This design was run with modified .lib files in place of the original ASAP7 PDK's. Gate delays, capacitances and power were changed (see the excerpt below), so these are not the results of the original ASAP7. The PDK's .lef, .gds and wire RC files are unchanged.

## src/rtl/mem_stage.sv

```systemverilog
// Memory-access stage + MEM/WB register; single-outstanding req/ack bus, bus timeout under `MEM_TIMEOUT_EN`.
// Latency 1 cycle to W outputs after completion; stallM holds upstream while a transfer waits for ack.
module mem_stage #(
    parameter int TIMEOUT_CYCLES = 255
) (
    input  logic        clk,
    input  logic        rst,
    input  logic        Regfile_weM,
    input  logic        DataMem_weM,
    input  logic        memToRegM,
    input  logic [4:0]  writeRegAddrM,
    input  logic [31:0] aluOutM,
    input  logic [31:0] writeDataM,
    output logic        dbus_req,
    output logic        dbus_we,
    output logic [31:0] dbus_addr,
    output logic [31:0] dbus_wdata,
    input  logic [31:0] dbus_rdata,
    input  logic        dbus_ack,
    output logic        stallM,
    output logic        Regfile_weW,
    output logic [4:0]  writeRegAddrW,
    output logic [31:0] resultW,
    output logic        memErrW
);

    localparam logic [0:0] IDLE = 1'b0;
    localparam logic [0:0] BUSY = 1'b1;

    if (TIMEOUT_CYCLES < 2 || TIMEOUT_CYCLES > 65535) begin : g_bad_timeout
        $error("mem_stage: TIMEOUT_CYCLES out of range 2..65535");
    end

    logic [0:0] state;
    logic [0:0] state_nxt;
    logic       acc;
    logic       busy;
    logic       active;
    logic       pend;
    logic       abort;
    logic       load_sel;

    assign acc      = DataMem_weM | memToRegM;
    assign busy     = (state == BUSY);
    assign active   = busy | acc;
    assign load_sel = memToRegM & ~DataMem_weM;

`ifdef MEM_TIMEOUT_EN
    localparam int CW = $clog2(TIMEOUT_CYCLES + 1);

    logic [CW-1:0] wait_cnt;

    // Last permitted BUSY cycle without ack gives up the transfer.
    assign abort = busy & ~dbus_ack & (wait_cnt == CW'(TIMEOUT_CYCLES - 1));

    always_ff @(posedge clk or posedge rst) begin
        if (rst) begin
            wait_cnt <= '0;
        end else if (!busy) begin
            wait_cnt <= '0;
        end else if (!dbus_ack) begin
            wait_cnt <= wait_cnt + CW'(1);
        end
    end
`else
    assign abort = 1'b0;
`endif

    assign pend = active & ~dbus_ack & ~abort;

    // Gated by rst so the bus request and stall drop the instant reset hits.
    assign dbus_req   = active & ~rst;
    assign stallM     = pend & ~rst;
    assign dbus_we    = DataMem_weM;
    assign dbus_addr  = {aluOutM[31:2], 2'b00};
    assign dbus_wdata = writeDataM;

    always_comb begin
        state_nxt = state;
        case (state)
            IDLE:    if (acc && !dbus_ack) state_nxt = BUSY;
            BUSY:    if (dbus_ack || abort) state_nxt = IDLE;
            default: state_nxt = IDLE;
        endcase
    end

    always_ff @(posedge clk or posedge rst) begin
        if (rst) begin
            state <= IDLE;
        end else begin
            state <= state_nxt;
        end
    end

    // Stall cycles write a bubble so each instruction retires exactly once.
    always_ff @(posedge clk or posedge rst) begin
        if (rst) begin
            Regfile_weW   <= 1'b0;
            writeRegAddrW <= 5'd0;
            resultW       <= 32'd0;
            memErrW       <= 1'b0;
        end else if (pend) begin
            Regfile_weW   <= 1'b0;
            writeRegAddrW <= 5'd0;
            resultW       <= 32'd0;
            memErrW       <= 1'b0;
        end else if (abort) begin
            Regfile_weW   <= 1'b0;
            writeRegAddrW <= 5'd0;
            resultW       <= 32'd0;
            memErrW       <= 1'b1;
        end else begin
            Regfile_weW   <= Regfile_weM;
            writeRegAddrW <= writeRegAddrM;
            resultW       <= load_sel ? dbus_rdata : aluOutM;
            memErrW       <= 1'b0;
        end
    end

endmodule

```

## config.mk

```make
export PLATFORM = asap7
export DESIGN_NAME = mem_stage
export DESIGN_NICKNAME = d
export VERILOG_FILES = /design/src/rtl/mem_stage.sv
export SDC_FILE = /design/constraint.sdc
export NUM_CORES = 1
export LEC_CHECK = 0
export BC_NLDM_LIB_FILES = /design/modified/asap7sc7p5t_AO_RVT_FF_nldm_211120.lib /design/modified/asap7sc7p5t_INVBUF_RVT_FF_nldm_220122.lib /design/modified/asap7sc7p5t_OA_RVT_FF_nldm_211120.lib /design/modified/asap7sc7p5t_SIMPLE_RVT_FF_nldm_211120.lib /design/modified/asap7sc7p5t_SEQ_RVT_FF_nldm_220123.lib
export BUFFER_PORTS_ARGS = -buffer_cell BUFx2_ASAP7_75t_R
export CAP_MARGIN = 20
export CORE_MARGIN = 1.2
export CORE_UTILIZATION = 39
export CORNER = BC
export DETAILED_ROUTE_END_ITERATION = 8
export PLACE_DENSITY = 0.79
export SYNTH_ARGS = -nofsm -noshare
export SYNTH_HDL_FRONTEND = slang
export SYNTH_SLANG_ARGS = --single-unit
```

## constraint.sdc

```tcl
# times in ps, capacitances in fF
create_clock -name clk -period 150 [get_ports clk]
set_input_delay 15 -clock clk [delete_from_list [all_inputs] [get_ports clk]]
set_output_delay 15 -clock clk [all_outputs]
set_load 1 [all_outputs]
```

## asap7_excerpts/config.mk

```make
# Some lines of asap7/config.mk
# A value set with ?= is a default, which the design's own settings replace.
export DONT_USE_CELLS          = *x1p*_ASAP7* *xp*_ASAP7*
export DONT_USE_CELLS          += SDF* ICG*
export IO_PLACER_H             ?= M4
export IO_PLACER_V             ?= M5
export MIN_ROUTING_LAYER       ?= M2
export MIN_CLK_ROUTING_LAYER   ?= M4
export MAX_ROUTING_LAYER       ?= M7
```

## asap7_excerpts/tech.lef

```lef
# Some lines of asap7/lef/asap7_tech_1x_201209.lef
LAYER M2
  TYPE ROUTING ;
  DIRECTION HORIZONTAL ;
  WIDTH 0.018 ;
  PITCH 0.045 0.036 ;
END M2
LAYER M3
  TYPE ROUTING ;
  DIRECTION VERTICAL ;
  PITCH 0.036 ;
  WIDTH 0.018 ;
END M3
LAYER M4
  TYPE ROUTING ;
  DIRECTION HORIZONTAL ;
  PITCH 0.048 ;
  WIDTH 0.024 ;
END M4
LAYER M5
  TYPE ROUTING ;
  DIRECTION VERTICAL ;
  PITCH 0.048 ;
  WIDTH 0.024 ;
END M5
LAYER M6
  TYPE ROUTING ;
  DIRECTION HORIZONTAL ;
  PITCH 0.064 ;
  WIDTH 0.032 ;
END M6
LAYER M7
  TYPE ROUTING ;
  DIRECTION VERTICAL ;
  PITCH 0.064 ;
  WIDTH 0.032 ;
  TYPE ROUTING ;
  DIRECTION VERTICAL ;
END M7
# Some lines of asap7/lef/asap7sc7p5t_28_R_1x_220121a.lef
SITE asap7sc7p5t
  CLASS CORE ;
  SIZE 0.054 BY 0.270 ;
END asap7sc7p5t
```

## asap7_excerpts/setRC.tcl

```tcl
# Some lines of asap7/setRC.tcl
# kohm/um and fF/um, for estimates until the routed wires are extracted.
set_layer_rc -layer M2 -resistance 4.62311E-02 -capacitance 1.84542E-01
set_layer_rc -layer M3 -resistance 3.63251E-02 -capacitance 1.53955E-01
set_layer_rc -layer M4 -resistance 2.03083E-02 -capacitance 1.89434E-01
set_layer_rc -layer M5 -resistance 1.93005E-02 -capacitance 1.71593E-01
set_layer_rc -layer M6 -resistance 1.18619E-02 -capacitance 1.76146E-01
set_layer_rc -layer M7 -resistance 1.25311E-02 -capacitance 1.47030E-01
set_wire_rc -signal -resistance 3.23151E-02 -capacitance 1.73323E-01
set_wire_rc -clock -resistance 5.13971E-02 -capacitance 1.44549E-01
```

## asap7_excerpts/modified/cells.lib

```liberty
/* Modified .lib (not the original ASAP7 values) */
/* Excerpt of the modified library that the flow read. It holds, for a selection of cell families,
   the type with the most total area after synthesis of run 1. Some cells of the worst setup path
   after layout of run 1 are included. Some of that path's arcs have their delay table, with only
   the index points near the path's slews and loads. The other tables are samples, cut to their
   first index points. All files have the units and conditions of the first. Other cells, attributes
   and tables are omitted. */
/* /design/modified/asap7sc7p5t_AO_RVT_FF_nldm_211120.lib (modified) */
library (asap7sc7p5t_AO_RVT_FF_nldm_211120) {
  delay_model : table_lookup;
  capacitive_load_unit (1,ff);
  leakage_power_unit : "1pW";
  time_unit : "1ps";
  voltage_unit : "1V";
  nom_voltage : 0.77;
  lu_table_template (delay_template_7x7_x1) {
    variable_1 : input_net_transition;
    variable_2 : total_output_net_capacitance;
  }
  power_lut_template (power_template_7x7_x1) {
    variable_1 : input_transition_time;
    variable_2 : total_output_net_capacitance;
  }
  cell (AO221x2_ASAP7_75t_R) {
    area : 0.16038;
    leakage_power () {
      value : 113.693;
    }
    pin (Y) {
      direction : output;
      function : "(A1 * A2) + (B1 * B2) + (C)";
      internal_power () {
        related_pin : "C";
        when : "(!A1 * !A2 * !B1 * !B2)";
        rise_power (power_template_7x7_x1) {
          index_1 ("5, 10, 20");
          index_2 ("1.44, 2.88");
          values ( \
            "0.225044, 0.233635", \
            "0.220465, 0.228255", \
            "0.215266, 0.221528" \
          );
        }
      }
    }
    pin (A1) {
      direction : input;
      capacitance : 0.613014;
    }
    pin (A2) {
      direction : input;
      capacitance : 0.572632;
    }
    pin (B1) {
      direction : input;
      capacitance : 0.667636;
    }
    pin (B2) {
      direction : input;
      capacitance : 0.628443;
    }
    pin (C) {
      direction : input;
      capacitance : 0.624778;
    }
  }
  cell (AOI21x1_ASAP7_75t_R) {
    area : 0.11664;
    pin (Y) {
      direction : output;
      function : "(!A1 * !B) + (!A2 * !B)";
      timing () {
        related_pin : "A2";
        timing_sense : negative_unate;
        timing_type : combinational;
        cell_rise (delay_template_7x7_x1) {
          index_1 ("5, 10");
          index_2 ("0.72, 1.44");
          values ( \
            "10.7578, 13.4019", \
            "12.4612, 15.1412" \
          );
        }
      }
    }
    pin (A1) {
      direction : input;
      capacitance : 1.45055;
    }
    pin (A2) {
      direction : input;
      capacitance : 1.27503;
    }
    pin (B) {
      direction : input;
      capacitance : 1.4527;
    }
  }
}
/* /design/modified/asap7sc7p5t_INVBUF_RVT_FF_nldm_220122.lib (modified) */
library (asap7sc7p5t_INVBUF_RVT_FF_nldm_211120) {
  lu_table_template (delay_template_7x7_x1) {
    variable_1 : input_net_transition;
    variable_2 : total_output_net_capacitance;
  }
  power_lut_template (power_template_7x7_x1) {
    variable_1 : input_transition_time;
    variable_2 : total_output_net_capacitance;
  }
  cell (BUFx2_ASAP7_75t_R) {
    area : 0.0729;
    leakage_power () {
      value : 87.8484;
    }
    pin (Y) {
      direction : output;
      function : "A";
      internal_power () {
        related_pin : "A";
        rise_power (power_template_7x7_x1) {
          index_1 ("5, 10, 20");
          index_2 ("1.44, 2.88, 5.76");
          values ( \
            "0.193764, 0.202607, 0.211992", \
            "0.187964, 0.195664, 0.204598", \
            "0.18304, 0.188419, 0.193205" \
          );
        }
      }
    }
    pin (A) {
      direction : input;
      capacitance : 0.640517;
    }
  }
  cell (BUFx3_ASAP7_75t_R) {
    area : 0.08748;
    pin (Y) {
      direction : output;
      function : "A";
      timing () {
        related_pin : "A";
        timing_sense : positive_unate;
        timing_type : combinational;
        cell_rise (delay_template_7x7_x1) {
          index_1 ("10, 20");
          index_2 ("1.44, 2.88");
          values ( \
            "14.8344, 16.6987", \
            "17.8828, 19.7693" \
          );
        }
      }
    }
    pin (A) {
      direction : input;
      capacitance : 0.769799;
    }
  }
  cell (BUFx6f_ASAP7_75t_R) {
    area : 0.1458;
    pin (Y) {
      direction : output;
      function : "A";
      timing () {
        related_pin : "A";
        timing_sense : positive_unate;
        timing_type : combinational;
        cell_fall (delay_template_7x7_x1) {
          index_1 ("5, 10, 20");
          index_2 ("2.88, 5.76, 11.52");
          values ( \
            "13.1782, 15.0211, 18.1181", \
            "15.1026, 16.932, 20.0518", \
            "18.5779, 20.4357, 23.4983" \
          );
        }
      }
    }
    pin (A) {
      direction : input;
      capacitance : 1.47981;
    }
  }
  cell (INVx1_ASAP7_75t_R) {
    area : 0.04374;
    leakage_power () {
      value : 28.0499;
    }
    pin (Y) {
      direction : output;
      function : "!A";
      timing () {
        related_pin : "A";
        timing_sense : negative_unate;
        timing_type : combinational;
        cell_rise (delay_template_7x7_x1) {
          index_1 ("5, 10");
          index_2 ("0.72, 1.44, 2.88");
          values ( \
            "7.1558, 9.8767, 15.2047", \
            "9.19217, 12.1936, 17.4976" \
          );
        }
      }
    }
    pin (A) {
      direction : input;
      capacitance : 0.936691;
    }
  }
}
/* /design/modified/asap7sc7p5t_OA_RVT_FF_nldm_211120.lib (modified) */
library (asap7sc7p5t_OA_RVT_FF_nldm_211120) {
  lu_table_template (delay_template_7x7_x1) {
    variable_1 : input_net_transition;
    variable_2 : total_output_net_capacitance;
  }
  cell (OA21x2_ASAP7_75t_R) {
    area : 0.10206;
    leakage_power () {
      value : 63.9322;
    }
    pin (Y) {
      direction : output;
      function : "(A1 * B) + (A2 * B)";
      timing () {
        related_pin : "A1";
        timing_sense : positive_unate;
        timing_type : combinational;
        cell_rise (delay_template_7x7_x1) {
          index_1 ("5, 10");
          index_2 ("1.44, 2.88");
          values ( \
            "14.2021, 16.5", \
            "15.5291, 17.8276" \
          );
        }
      }
    }
    pin (A1) {
      direction : input;
      capacitance : 0.797681;
    }
    pin (A2) {
      direction : input;
      capacitance : 0.836552;
    }
    pin (B) {
      direction : input;
      capacitance : 0.820854;
    }
  }
}
/* /design/modified/asap7sc7p5t_SIMPLE_RVT_FF_nldm_211120.lib (modified) */
library (asap7sc7p5t_SIMPLE_RVT_FF_nldm_250407) {
  lu_table_template (delay_template_7x7) {
    variable_1 : input_net_transition;
    variable_2 : total_output_net_capacitance;
  }
  cell (AND2x2_ASAP7_75t_R) {
    area : 0.08748;
    cell_leakage_power : 85.9061;
    leakage_power () {
      value : 85.9061;
    }
    pin (Y) {
      direction : output;
      function : "(A * B)";
    }
    pin (A) {
      direction : input;
      capacitance : 0.752151;
    }
    pin (B) {
      direction : input;
      capacitance : 0.767425;
    }
  }
  cell (AND2x4_ASAP7_75t_R) {
    area : 0.1458;
    pin (Y) {
      direction : output;
      function : "(A * B)";
      timing () {
        related_pin : "B";
        timing_sense : positive_unate;
        timing_type : combinational;
        cell_fall (delay_template_7x7) {
          index_1 ("20, 40, 80");
          index_2 ("2.88, 5.76, 11.52");
          values ( \
            "26.005, 29.1751, 34.6399", \
            "32.6705, 36.0137, 41.6407", \
            "42.0785, 45.6808, 51.5278" \
          );
        }
      }
    }
    pin (A) {
      direction : input;
      capacitance : 1.50063;
    }
    pin (B) {
      direction : input;
      capacitance : 1.44611;
    }
  }
  cell (TIEHIx1_ASAP7_75t_R) {
    area : 0.04374;
    cell_leakage_power : 0.44972;
    leakage_power () {
      value : 0.44972;
    }
    pin (H) {
      direction : output;
      function : "1";
    }
  }
}
/* /design/modified/asap7sc7p5t_SEQ_RVT_FF_nldm_220123.lib (modified) */
library (asap7sc7p5t_SEQ_RVT_FF_nldm_220123) {
  lu_table_template (delay_template_7x7) {
    variable_1 : input_net_transition;
    variable_2 : total_output_net_capacitance;
  }
  power_lut_template (passive_power_template_7x1) {
    variable_1 : input_transition_time;
  }
  cell (DFFASRHQNx1_ASAP7_75t_R) {
    area : 0.37908;
    leakage_power () {
      value : 150.63;
    }
    pin (QN) {
      direction : output;
      function : "IQN";
      timing () {
        related_pin : "CLK";
        timing_sense : non_unate;
        timing_type : rising_edge;
        cell_fall (delay_template_7x7) {
          index_1 ("20, 40");
          index_2 ("1.44, 2.88");
          values ( \
            "39.8488, 45.4782", \
            "43.5394, 49.1607" \
          );
        }
      }
    }
    pin (CLK) {
      direction : input;
      capacitance : 0.739633;
      internal_power () {
        when : "(!D * !RESETN * !SETN * !QN)";
        rise_power (passive_power_template_7x1) {
          index_1 ("5, 10, 20");
          values ( \
            "0.250875, 0.247245, 0.243729" \
          );
        }
      }
    }
    pin (D) {
      direction : input;
      capacitance : 0.916441;
    }
    pin (RESETN) {
      direction : input;
      capacitance : 1.18028;
    }
    pin (SETN) {
      direction : input;
      capacitance : 1.71176;
    }
    ff (IQN,IQNN) {
      clear : "!SETN";
      clocked_on : "CLK";
      next_state : "!D";
      preset : "!RESETN";
    }
  }
}
```

The following results are with the modified .lib, not the original.
; ---- The excerpt's cells in the synthesized netlist of run 1
[synth_cells_by_type]
columns = lib_cell, count, area_um2
row1 = DFFASRHQNx1, 39, 14.784
row2 = BUFx2, 73, 5.322
row3 = AO221x2, 30, 4.811
row4 = AND2x2, 32, 2.799
row5 = INVx1, 39, 1.706
row6 = AND2x4, 8, 1.166
row7 = BUFx6f, 4, 0.583
row8 = AOI21x1, 1, 0.117
row9 = OA21x2, 1, 0.102
row10 = BUFx3, 1, 0.087
row11 = TIEHIx1, 1, 0.044
row12 = other types (8), 44, 4.782
row13 = total, 273, 36.304

; ---- Worst setup path after layout of run 1, arc by arc
; With extracted wires. A load is pins plus wire; the timer also models wire resistance, so a delay can differ from the table's value at that load.
[layout_launch]
path_type = register -> output
launch_clk_at_ps = 47.3
[layout_arcs]
columns = lib_cell, arc, edges, wire_delay_in_ps, input_slew_ps, load_cap_fF, cell_delay_ps, out_arrival_ps
row1 = DFFASRHQNx1, CLK->QN, rise->fall, 0.0, 38.6, 2.72, 48.1, 95.4
row2 = AND2x4, B->Y, fall->fall, 0.4, 23.6, 4.83, 29.2, 125.1
row3 = BUFx6f, A->Y, fall->fall, 0.3, 14.4, 2.96, 16.6, 142.0
row4 = AOI21x1, A2->Y, fall->rise, 0.5, 7.2, 0.87, 12.0, 154.5
row5 = BUFx3, A->Y, rise->rise, 0.1, 19.4, 1.34, 17.5, 172.1
[layout_path_end]
arrival_time_ps = 172.3
required_ps = 135.0
setup_slack_ps = -37.3

The following results are with the modified .lib, not the original.
==> impl_summary.txt, run 1 <==
----------------------------------------------------
[Logic synthesis]
  Library cells used by synthesis ... 19
  Gate count of the mapped netlist ... 273
  Average instance area after synthesis ... 0.133 sq um
  Portion of synthesized cell area occupied by the leading cell type ... 40.7%
  Post-Syn Area ... 36.3 sq um
  Sequential cell area fraction in the yosys report ... 40.7%
  Flip-flop and latch count after synthesis ... 39
  Post-synth top area cell ... DFFASRHQNx1
  Yosys Warn Count ... 1
  Cell types with the largest area share after synthesis ... DFFASRHQNx1 (41%), BUFx2 (15%), AO221x2 (13%), AND2x2 (7.7%), AND3x1 (7.7%)

[Route]
  Post-DR wirelength/cell ... 1.81 um
  Initial drt markers ... 103
  Total via count in the routed design ... 3,060
  DRC errors left ... 0
  Via density per instance ... 5.83
  Post-route ant nets ... 0
  Number of search-and-repair iterations in the first detailed-routing pass ... 4
  Detailed-route wire length ... 949 um

[Cells and area]
  Antenna cells ... 0
  Ratio of cells with drive above 1 in the final layout ... 65.9%
  Post-Layout Inst Area ... 50.4 sq um
  Syn-to-layout area delta ... 38.9%
  Total number of nets in the final design ... 562

[Place]
  Post-DP HPWL ... 721 um
  IO Port Bufs ... 145
  Standard cell area after detailed placement ... 45.4 sq um
  Gp weighted congestion ... 0.551

[Clock tree]
  Clock tree from TritonCTS ... done
  Number of buffers on the longest clock path ... 2
  Cell at the root of the clock tree ... BUFx2
  Maximum level of the CTS H-tree ... 2
  Number of sinks on the clock net ... 39
  Clock-pin transition on the worst setup and hold timing paths ... 39 ps
  Inserted Clock Buffers ... 5
  Clk Latency, worst-skew pair ... 47 ps

[STA]
  Slew Viols, Final ... 0
  Tcrit/Tclk final ... 125%
  RSZ-0062 raised after global routing ... true
  Measured slew at the worst slew-check pin ... 73.3 ps
  Final critical-path required period ... 187 ps
  Setup clock skew after layout ... 3.50 ps
  Final Hold Viols ... 0
  Slew HR ... 77.1%
  Top achievable clock speed ... 5.34 GHz
  Worst setup margin ... -37.3 ps
  Count of endpoints failing setup in the final report ... 35

[Floorplan]
  Horizontal die dimension ... 12.0 um
  Vertical die dimension ... 12.0 um
  Die ar. ... 145 sq um
  Num rows ... 35
  Initial cell density of the core ... 40.2%
  CORE AREA ... 90.3 sq um
  Number of I/O pins ... 213

[Setup path]
  Number of cell instances on the worst register-to-register path ... 5
  Worst path arrival time ... 172 ps
  Worst stage delay on the critical path ... 48 ps
  List of cells traversed by the critical path ... AND2x4 -> BUFx6f -> AOI21x1 -> BUFx3
  FF-to-FF setup slack ... -19 ps
  Element type at the critical path start ... flop
  Highest fanout seen on the critical path ... 4
  Endpoint type of the worst setup path ... output port
  Crit-path slowest cell ... DFFASRHQNx1
  Startpoint-to-endpoint class of the critical path ... reg -> out
  Required time at the endpoint of the critical path ... 135 ps

[Global route]
  Vias in the first global route ... 3,062
  Routing usage on M4 ... 4.08%
  First-pass GRT wire length ... 1440 um
  M3 Resource Use GR ... 16.1%
  Maximum number of pins on one net before global-route repair ... 33
  Overall global routing resource usage ... 7.59%
  Busiest layer in global routing ... M3
  GRT M2 Usage ... 11.8%
  GRT Residual Overflow ... 0

[Min path]
  Class of the tightest hold or removal check ... in -> reg
  Cell count of the worst hold path ... 3

[Status]
  Result of the run ... finished with violations
  Failing checks ... setup timing

[Run]
  Maximum capacitance violations ... 0

[Power and ir drop]
  Total power ... 797 uW
  Max IR drop VDD ... 4.28 mV
  Total leakage power ... 0.0235 uW
  PD cells ... 15,800 nW/um^2

----------------------------------------------------
-- metal layers --
metal / wire [um] / up-vias
M1: - / 1147
M2: 256 / 1509
M3: 474 / 260
M4: 110 / 126
M5: 103 / 18
M6: 4 / 0
M7: 0 / -
-- final timing paths --
check                         startpoint     endpoint
setup / recovery                    busy     dbus_req
hold / removal             dbus_rdata[1]   resultW[1]
setup reg to reg                    busy  resultW[20]
hold reg to reg                     busy  resultW[31]
max in group asynchronous            rst  resultW[20]
min in group asynchronous            rst   resultW[0]
-- registers in the layout (all words and copies together), names as in the netlist --
register,cells
resultW,32
busy,1
Regfile_weW,1
writeRegAddrW,5
-- placed cells by master, fill, tap and decap left out, drive strengths merged --
cell,Yosys,routed
DFFASRHQN,39,39
AND3,32,32
AO221,32,32
INV,42,43
AOI211,1,1
TIELO,1,3
OA21,1,1
BUF,82,223
AO31,1,1
AND2,40,40
AOI21,1,1
TIEHI,1,39
-- repair_timing --
action | in CTS | in global routing
hold endpoints to repair | 61 | 5
gates resized for setup | 1 | 5
pin swaps | 1 | 6
gates cloned | 0 | 1
setup endpoints to repair | 2 | 29
hold buffers | 46 | 5
setup buffers | 2 | 2
-- final cells by class --
class	count	area (sq um)
Tap cell	70	2.04
Inverter	42	1.91
Clock buffer	6	0.510
Sequential cell	39	14.8
Clock inverter	1	0.0583
Multi-Input combinational cell	108	12.5
Fill cell	467	39.9
Tie cell	42	1.84
Timing Repair Buffer	217	16.8
-- power breakdown --
group          internal (uW)  switching [uW]
logic                    156             155
clock network           61.1             168
registers                243            13.0
-- cells by family (layout without fill, tap and decap cells) --
family / Yosys count / in the layout / share of synthesized area, %
flip-flops: 39 / 39 / 40.7
AO/OA/AOI/OAI: 36 / 36 / 15.8
AND/OR/NAND/NOR: 72 / 72 / 18.6
buffers and inverters: 124 / 266 / 24.6
other: 2 / 42 / 0.241
-- Yosys cell counts, drive strengths merged --
master	number
BUF	82
INV	42
AND2	40
DFFASRHQN	39
AND3	32
AO221	32
AO31	1
AOI211	1
AOI21	1
OA21	1
TIEHI	1
TIELO	1
-- stage by stage --
stage	instances	util (%)	hold slack [ps]	TNS (ps)	setup slack [ps]
floorplan	313	-	22.5	0	8.10
global placement	462	50.3	30.0	-133	-5.21
detailed placement	462	50.3	30.0	-178	-7.33
CTS	517	54.9	1.09	-382	-42.6
global route	525	55.8	0.0171	-503	-45.0
finish	525	55.8	3.02	-387	-37.3
-- worst max-delay path: cells and delay by family, from the launching register on --
| kind | cells | cell delay [ps] |
|---|---|---|
| AOI/OAI and AO/OA | 1 | 12 |
| buffers and inverters | 2 | 34 |
| DFF | 1 | 48 |
| and+or+nand+nor | 1 | 29 |
(Power assumes the default switching activity.)
==> run 2: changes to the inputs <==
REMOVE_ABC_BUFFERS = 1   (was not set)
The following results are with the modified .lib, not the original.
==> run 2 against run 1 <==
Against the previous run:
- the run still ends with setup timing unresolved
- register-to-register slack got worse by 3 ps
- sequential share of layout area up 0.077 points
- design area fell by 0.26%
- die area unchanged
- first-iteration DRC count shrank 1.9%
- clock power increased by 13%
- critical path depth decreased by 1
- worst setup slack gained 9.7 ps
- wire length rose by 11%
- flip-flop and latch count unchanged
- clock-buffer cell count increased by 2
- critical path type unchanged
- largest cell class unchanged
==> impl_summary.txt, run 2 (same netlist as run 1, synthesis figures left out) <==
----------------------------------------------------
[Clock tree]
  Clk Latency, worst-skew pair ... 48 ps (about the same)
  Number of sinks on the clock net ... 39 (unchanged)
  Number of buffers on the longest clock path ... 2 (unchanged)
  Cell at the root of the clock tree ... BUFx2
  Clock tree from TritonCTS ... done
  Clock-pin transition on the worst setup and hold timing paths ... 40 ps (about the same)
  Maximum level of the CTS H-tree ... 2 (unchanged)
  Inserted Clock Buffers ... 5 (unchanged)

[Setup path]
  Element type at the critical path start ... flop
  Required time at the endpoint of the critical path ... 135 ps (about the same)
  Worst path arrival time ... 163 ps (-10 ps)
  Endpoint type of the worst setup path ... output port
  Startpoint-to-endpoint class of the critical path ... reg -> out
  FF-to-FF setup slack ... -22 ps (-3 ps)
  Highest fanout seen on the critical path ... 3 (-1)

[Global route]
  First-pass GRT wire length ... 1540 um (+6.7%)
  Overall global routing resource usage ... 8.41% (+0.82 points)
  Vias in the first global route ... 3,031 (-1.0%)
  GRT Residual Overflow ... 0 (unchanged)
  Maximum number of pins on one net before global-route repair ... 33 (unchanged)

[STA]
  Top achievable clock speed ... 5.63 GHz (+5.5%)
  RSZ-0062 raised after global routing ... true
  Slew Viols, Final ... 0 (unchanged)
  Slew HR ... 66.2% (-11 points)
  Final Hold Viols ... 0 (unchanged)
  Setup clock skew after layout ... 4.63 ps (+1.13 ps)
  Count of endpoints failing setup in the final report ... 34 (-2.9%)
  Worst setup margin ... -27.6 ps (+9.73 ps)
  Final TNS setup ... -629 ps (-242 ps)
  Final-layout worst hold slack ... 1.84 ps (-1.18 ps)
  Final critical-path required period ... 178 ps (-9.73 ps)
  Measured slew at the worst slew-check pin ... 108 ps (+35.0 ps)
  Tcrit/Tclk final ... 118% (-6.5 points)

[Min path]
  Class of the tightest hold or removal check ... in -> reg

[Floorplan]
  Die ar. ... 145 sq um (unchanged)
  Vertical die dimension ... 12.0 um (unchanged)
  Num rows ... 35 (unchanged)
  Number of I/O pins ... 213 (unchanged)
  Initial cell density of the core ... 40.2% (unchanged)
  CORE AREA ... 90.3 sq um (unchanged)
  Horizontal die dimension ... 12.0 um (unchanged)

[Route]
  Initial drt markers ... 101 (-1.9%)
  DRC errors left ... 0 (unchanged)
  Detailed-route wire length ... 1060 um (+11%)
  Post-route ant nets ... 0 (unchanged)
  Via density per instance ... 5.87 (+0.66%)
  Number of search-and-repair iterations in the first detailed-routing pass ... 4 (unchanged)
  Total via count in the routed design ... 3,051 (-0.29%)
  M2 Routed Length ... 311 um (+21%)
  Routed length on M3 ... 420 um (-11%)
  Post-DR wirelength/cell ... 2.03 um (+12%)
  Wire length on M4 ... 165 um (+50%)

[Cells and area]
  Biggest regs ... resultW: 32 flops, writeRegAddrW: 5 flops
  Most flop-heavy register ... resultW
  Antenna cells ... 0 (unchanged)
  Total number of nets in the final design ... 556 (-1.1%)
  Post-Layout Inst Area ... 50.3 sq um (-0.26%)
  Ratio of cells with drive above 1 in the final layout ... 65.6% (-0.38 points)
  Commonest cells after routing, fill and taps aside ... BUFx2 (197), DFFASRHQNx1 (39), TIEHIx1 (39)
  Number of flip-flops under the largest register name ... 32 (unchanged)
  Final cell utilization of the core ... 55.7% (-0.15 points)
  Most common cell after layout, fill and taps aside ... BUFx2
  Syn-to-layout area delta ... 38.5%

[Power and ir drop]
  Total leakage power ... 0.0236 uW (+0.15%)
  Max IR drop VDD ... 5.22 mV (+22%)
  PD cells ... 16,400 nW/um^2 (+3.8%)

[Place]
  Standard cell area after detailed placement ... 45.2 sq um (-0.58%)
  Worst setup slack before clock tree synthesis ... -6.55 ps (+0.779 ps)
  Gp weighted congestion ... 0.525 (-4.8%)
  IO Port Bufs ... 145 (unchanged)
  Post-DP HPWL ... 810 um (+12%)

[Status]
  Result of the run ... finished with violations
  Failing checks ... setup timing

[Run]
  Maximum capacitance violations ... 0 (unchanged)

----------------------------------------------------
## run 2: cell types whose count changed in the layout (fill, tap and decap cells not counted)
cell	change
BUFx3	-3
BUFx12f	+1
BUFx6f	+1
INVx2	-1
BUFx2	-3
## run 2: what timing repair did
item / in CTS / in global routing
resized for setup: 9 / 3
cloned: 2 / 0
endpoints found under the setup margin: 20 / 37
setup buffers: 3 / 1
hold endpoints to repair: 52 / 3
pin swaps: 3 / 4
hold buffers: 45 / 3
## run 2: power by group
group / internal, uW / total (uW) / switching [uW]
combinational: 155 / 309 / 155
sequential: 243 / 256 / 13.2
clock: 90.2 / 259 / 169
## run 2: critical path, stage by stage (launching register included)
cell and delay, ps:
DFFASRHQNx1 47, AND2x4 25, AOI211x1 19, BUFx2 22
## run 2: area by class of cell
type | instances | area, sq um
Clock buffer | 8 | 0.744
Fill cell | 486 | 40.0
Inverter | 42 | 1.91
Multi-Input combinational cell | 108 | 12.5
Sequential cell | 39 | 14.8
Tap cell | 70 | 2.04
Tie cell | 42 | 1.84
Timing Repair Buffer | 211 | 16.5
## run 2: stage by stage
step	std cells	power, uW
after floorplan	231	401
after global placement	459	533
after detailed placement	459	537
after CTS	517	825
after global routing	520	855
final	520	825
## run 2: path summary, 6_finish.rpt
check                                from          endpoint  depth (start not counted)
setup / recovery                     busy            stallM                          3
hold / removal             dbus_rdata[14]       resultW[14]                          3
setup reg to reg                     busy       resultW[16]                          5
hold reg to reg                      busy  writeRegAddrW[2]                          3
max in group asynchronous             rst       resultW[16]                          4
min in group asynchronous             rst       resultW[10]                          4
## run 2: layer usage
| metal | global-route usage [%] | part of all wire (%) |
|---|---|---|
| M3 | 14.3 | 40 |
| M6 | 3.41 | 4.1 |
| M4 | 6.06 | 16 |
| M5 | 5.10 | 11 |
| M2 | 14.6 | 29 |
| M7 | 0 | 0 |
==> run 3: changes to the inputs <==
RECOVER_POWER = 25   (was not set)
The following results are with the modified .lib, not the original.
==> run 3 against run 2 <==
Against the previous run:
- the run still ends with setup timing unresolved
- total power about the same
- wire length about the same
- worst setup slack improved by 0.75 ps
- clock skew decreased by 0.72 ps
- flip-flop and latch count stayed put
- first-iteration DRC count grew 3.0%
- cell count unchanged
- clock power about the same
==> impl_summary.txt, run 3 (same netlist as run 1, synthesis figures left out) <==
----------------------------------------------------
[Clock tree]
  Number of sinks on the clock net ... 39 (unchanged)
  Number of buffers on the longest clock path ... 2 (unchanged)
  Maximum level of the CTS H-tree ... 2 (unchanged)
  Inserted Clock Buffers ... 5 (unchanged)
  Clock-pin transition on the worst setup and hold timing paths ... 42 ps (about the same)
  Cell at the root of the clock tree ... BUFx2
  Clock tree from TritonCTS ... done
  Clk Latency, worst-skew pair ... 47 ps (about the same)

[Setup path]
  FF-to-FF setup slack ... -22 ps (about the same)
  Terminus of the critical flop-to-flop path ... resultW[16]
  Required time at the endpoint of the critical path ... 135 ps (about the same)
  Element type at the critical path start ... flop
  Worst R2R Start ... busy
  Number of cell instances on the worst register-to-register path ... 5 (unchanged)
  Endpoint type of the worst setup path ... output port
  Startpoint-to-endpoint class of the critical path ... reg -> out
  Worst path arrival time ... 162 ps (about the same)
  Highest fanout seen on the critical path ... 3 (unchanged)

[Min path]
  Cell count of the worst hold path ... 3 (unchanged)
  Class of the tightest hold or removal check ... in -> reg
  Terminating pin of the worst hold path ... resultW[8]
  Hold wc startpoint ... dbus_rdata[8]

[STA]
  Top achievable clock speed ... 5.66 GHz (+0.42%)
  Slew Viols, Final ... 0 (unchanged)
  Final Hold Viols ... 0 (unchanged)
  RSZ-0062 raised after global routing ... true
  Slew HR ... 67.1% (+0.96 points)
  Measured slew at the worst slew-check pin ... 105 ps (-3.08 ps)
  Count of endpoints failing setup in the final report ... 34 (unchanged)
  Tcrit/Tclk final ... 118% (-0.50 points)
  Final critical-path required period ... 177 ps (-0.746 ps)
  Setup clock skew after layout ... 3.91 ps (-0.724 ps)
  Worst setup margin ... -26.8 ps (+0.745 ps)

[Route]
  Detailed-route wire length ... 1060 um (about the same)
  Via density per instance ... 5.92 (+0.95%)
  Initial drt markers ... 104 (+3.0%)
  Total via count in the routed design ... 3,080 (+0.95%)
  Post-DR wirelength/cell ... 2.03 um (about the same)
  Number of search-and-repair iterations in the first detailed-routing pass ... 4 (unchanged)
  DRC errors left ... 0 (unchanged)
  Post-route ant nets ... 0 (unchanged)

[Place]
  Post-DP HPWL ... 810 um (unchanged)
  Cell count after placement ... 459 (unchanged)
  IO Port Bufs ... 145 (unchanged)
  Standard cell area after detailed placement ... 45.2 sq um (unchanged)
  Gp weighted congestion ... 0.525 (unchanged)

[Cells and area]
  Syn-to-layout area delta ... 38.4% (about the same)
  Commonest cells after routing, fill and taps aside ... BUFx2 (198), DFFASRHQNx1 (39), TIEHIx1 (39), INVx1 (39)
  Post-Layout Inst Area ... 50.3 sq um (about the same)
  Layout filler cell count ... 488 (+0.41%)
  Most flop-heavy register ... resultW
  Most common cell after layout, fill and taps aside ... BUFx2
  Antenna cells ... 0 (unchanged)
  Biggest regs ... resultW: 32 flops, writeRegAddrW: 5 flops
  Number of flip-flops under the largest register name ... 32 (unchanged)
  Total number of nets in the final design ... 556 (unchanged)
  Final cell utilization of the core ... 55.6% (about the same)
  Non-filler cells, final ... 520 (unchanged)
  Ratio of cells with drive above 1 in the final layout ... 65.3% (-0.22 points)

[Power and ir drop]
  Combinational share of power ... 37.5% (about the same)
  Switch Pwr ... 337 uW (about the same)
  Switching Fraction ... 40.9% (about the same)
  PD cells ... 16,400 nW/um^2 (about the same)
  Clock Power Share ... 31.4% (about the same)
  Max IR drop VDD ... 5.24 mV (+0.25%)
  Total leakage power ... 0.0235 uW (-0.15%)
  Relative contribution of sequential cells to total power ... 31.1% (about the same)
  Total power ... 825 uW (about the same)
  Internal portion of total power ... 488 uW (about the same)

[Global route]
  Busiest layer in global routing ... M2
  Vias in the first global route ... 3,031 (unchanged)
  M3 Resource Use GR ... 14.3% (unchanged)
  GRT Residual Overflow ... 0 (unchanged)
  First-pass GRT wire length ... 1540 um (unchanged)
  Routing usage on M4 ... 6.06% (unchanged)
  GRT M2 Usage ... 14.6% (unchanged)
  Maximum number of pins on one net before global-route repair ... 33 (unchanged)
  Overall global routing resource usage ... 8.41% (unchanged)

[Status]
  Failing checks ... setup timing
  Result of the run ... finished with violations

[Floorplan]
  Num rows ... 35 (unchanged)
  Number of I/O pins ... 213 (unchanged)
  CORE AREA ... 90.3 sq um (unchanged)
  Vertical die dimension ... 12.0 um (unchanged)
  Die ar. ... 145 sq um (unchanged)
  Horizontal die dimension ... 12.0 um (unchanged)
  Initial cell density of the core ... 40.2% (unchanged)

[Run]
  Maximum capacitance violations ... 0 (unchanged)

----------------------------------------------------
run 3: power by group through the flow:
stage,clock [uW],combinational [uW],sequential (uW)
after CTS,262,307,256
after global placement,0,271,263
after global routing,272,324,258
after floorplan,0,139,263
final,259,309,256
after detailed placement,0,274,263
run 3: worst max path at each step:
stage           startpoint          end  slack [ps]
5_1_grt               busy       stallM         -34
3_3_place_gp     memToRegM   resultW[3]          -5
4_1_cts               busy       stallM         -30
3_5_place_dp     memToRegM  resultW[26]          -7
2_1_floorplan  DataMem_weM  Regfile_weW         -42
6_report              busy       stallM         -27
run 3: final cells by class:
type | count | area [sq um] | area share [%]
well taps | 70 | 2.04 | 4.06
tie cells | 42 | 1.84 | 3.66
multi-input cells | 108 | 12.5 | 24.9
repair buffers | 211 | 16.5 | 32.8
inverters | 42 | 1.90 | 3.77
clock buffers | 8 | 0.744 | 1.48
flip-flops and latches | 39 | 14.8 | 29.4
run 3: worst max-delay path: stages, from the launching register on:
cell,delay [ps]
DFFASRHQNx1,47
AND2x4,25
AOI211x1,19
BUFx2,22
run 3: routing by layer:
layer  vias to the layer above  routed length [um]
M3                         294                 419
M5                          36                 115
M2                        1488                 310
M1                        1136                   -
M6                           2                  43
M4                         124                 167
M7                           -                   0
run 3: metrics by stage:
step                      setup WS (ps)  setup TNS (ps)  hold slack (ps)
final                             -26.8            -608             1.42
after global routing              -33.7            -776           0.0790
after CTS                         -29.7            -607          0.00298
after detailed placement          -6.55            -155             30.0
after global placement            -4.76            -124             30.0
after floorplan                   -42.1           -1522             22.5
run 3: repair_timing:
item                                    CTS  global route
gates resized for setup                   9             3
pin swaps                                 3             4
endpoints found under the setup margin   20            37
gates cloned                              2             0
hold buffers                             45             3
hold endpoints to repair                 52             3
setup buffers                             3             1
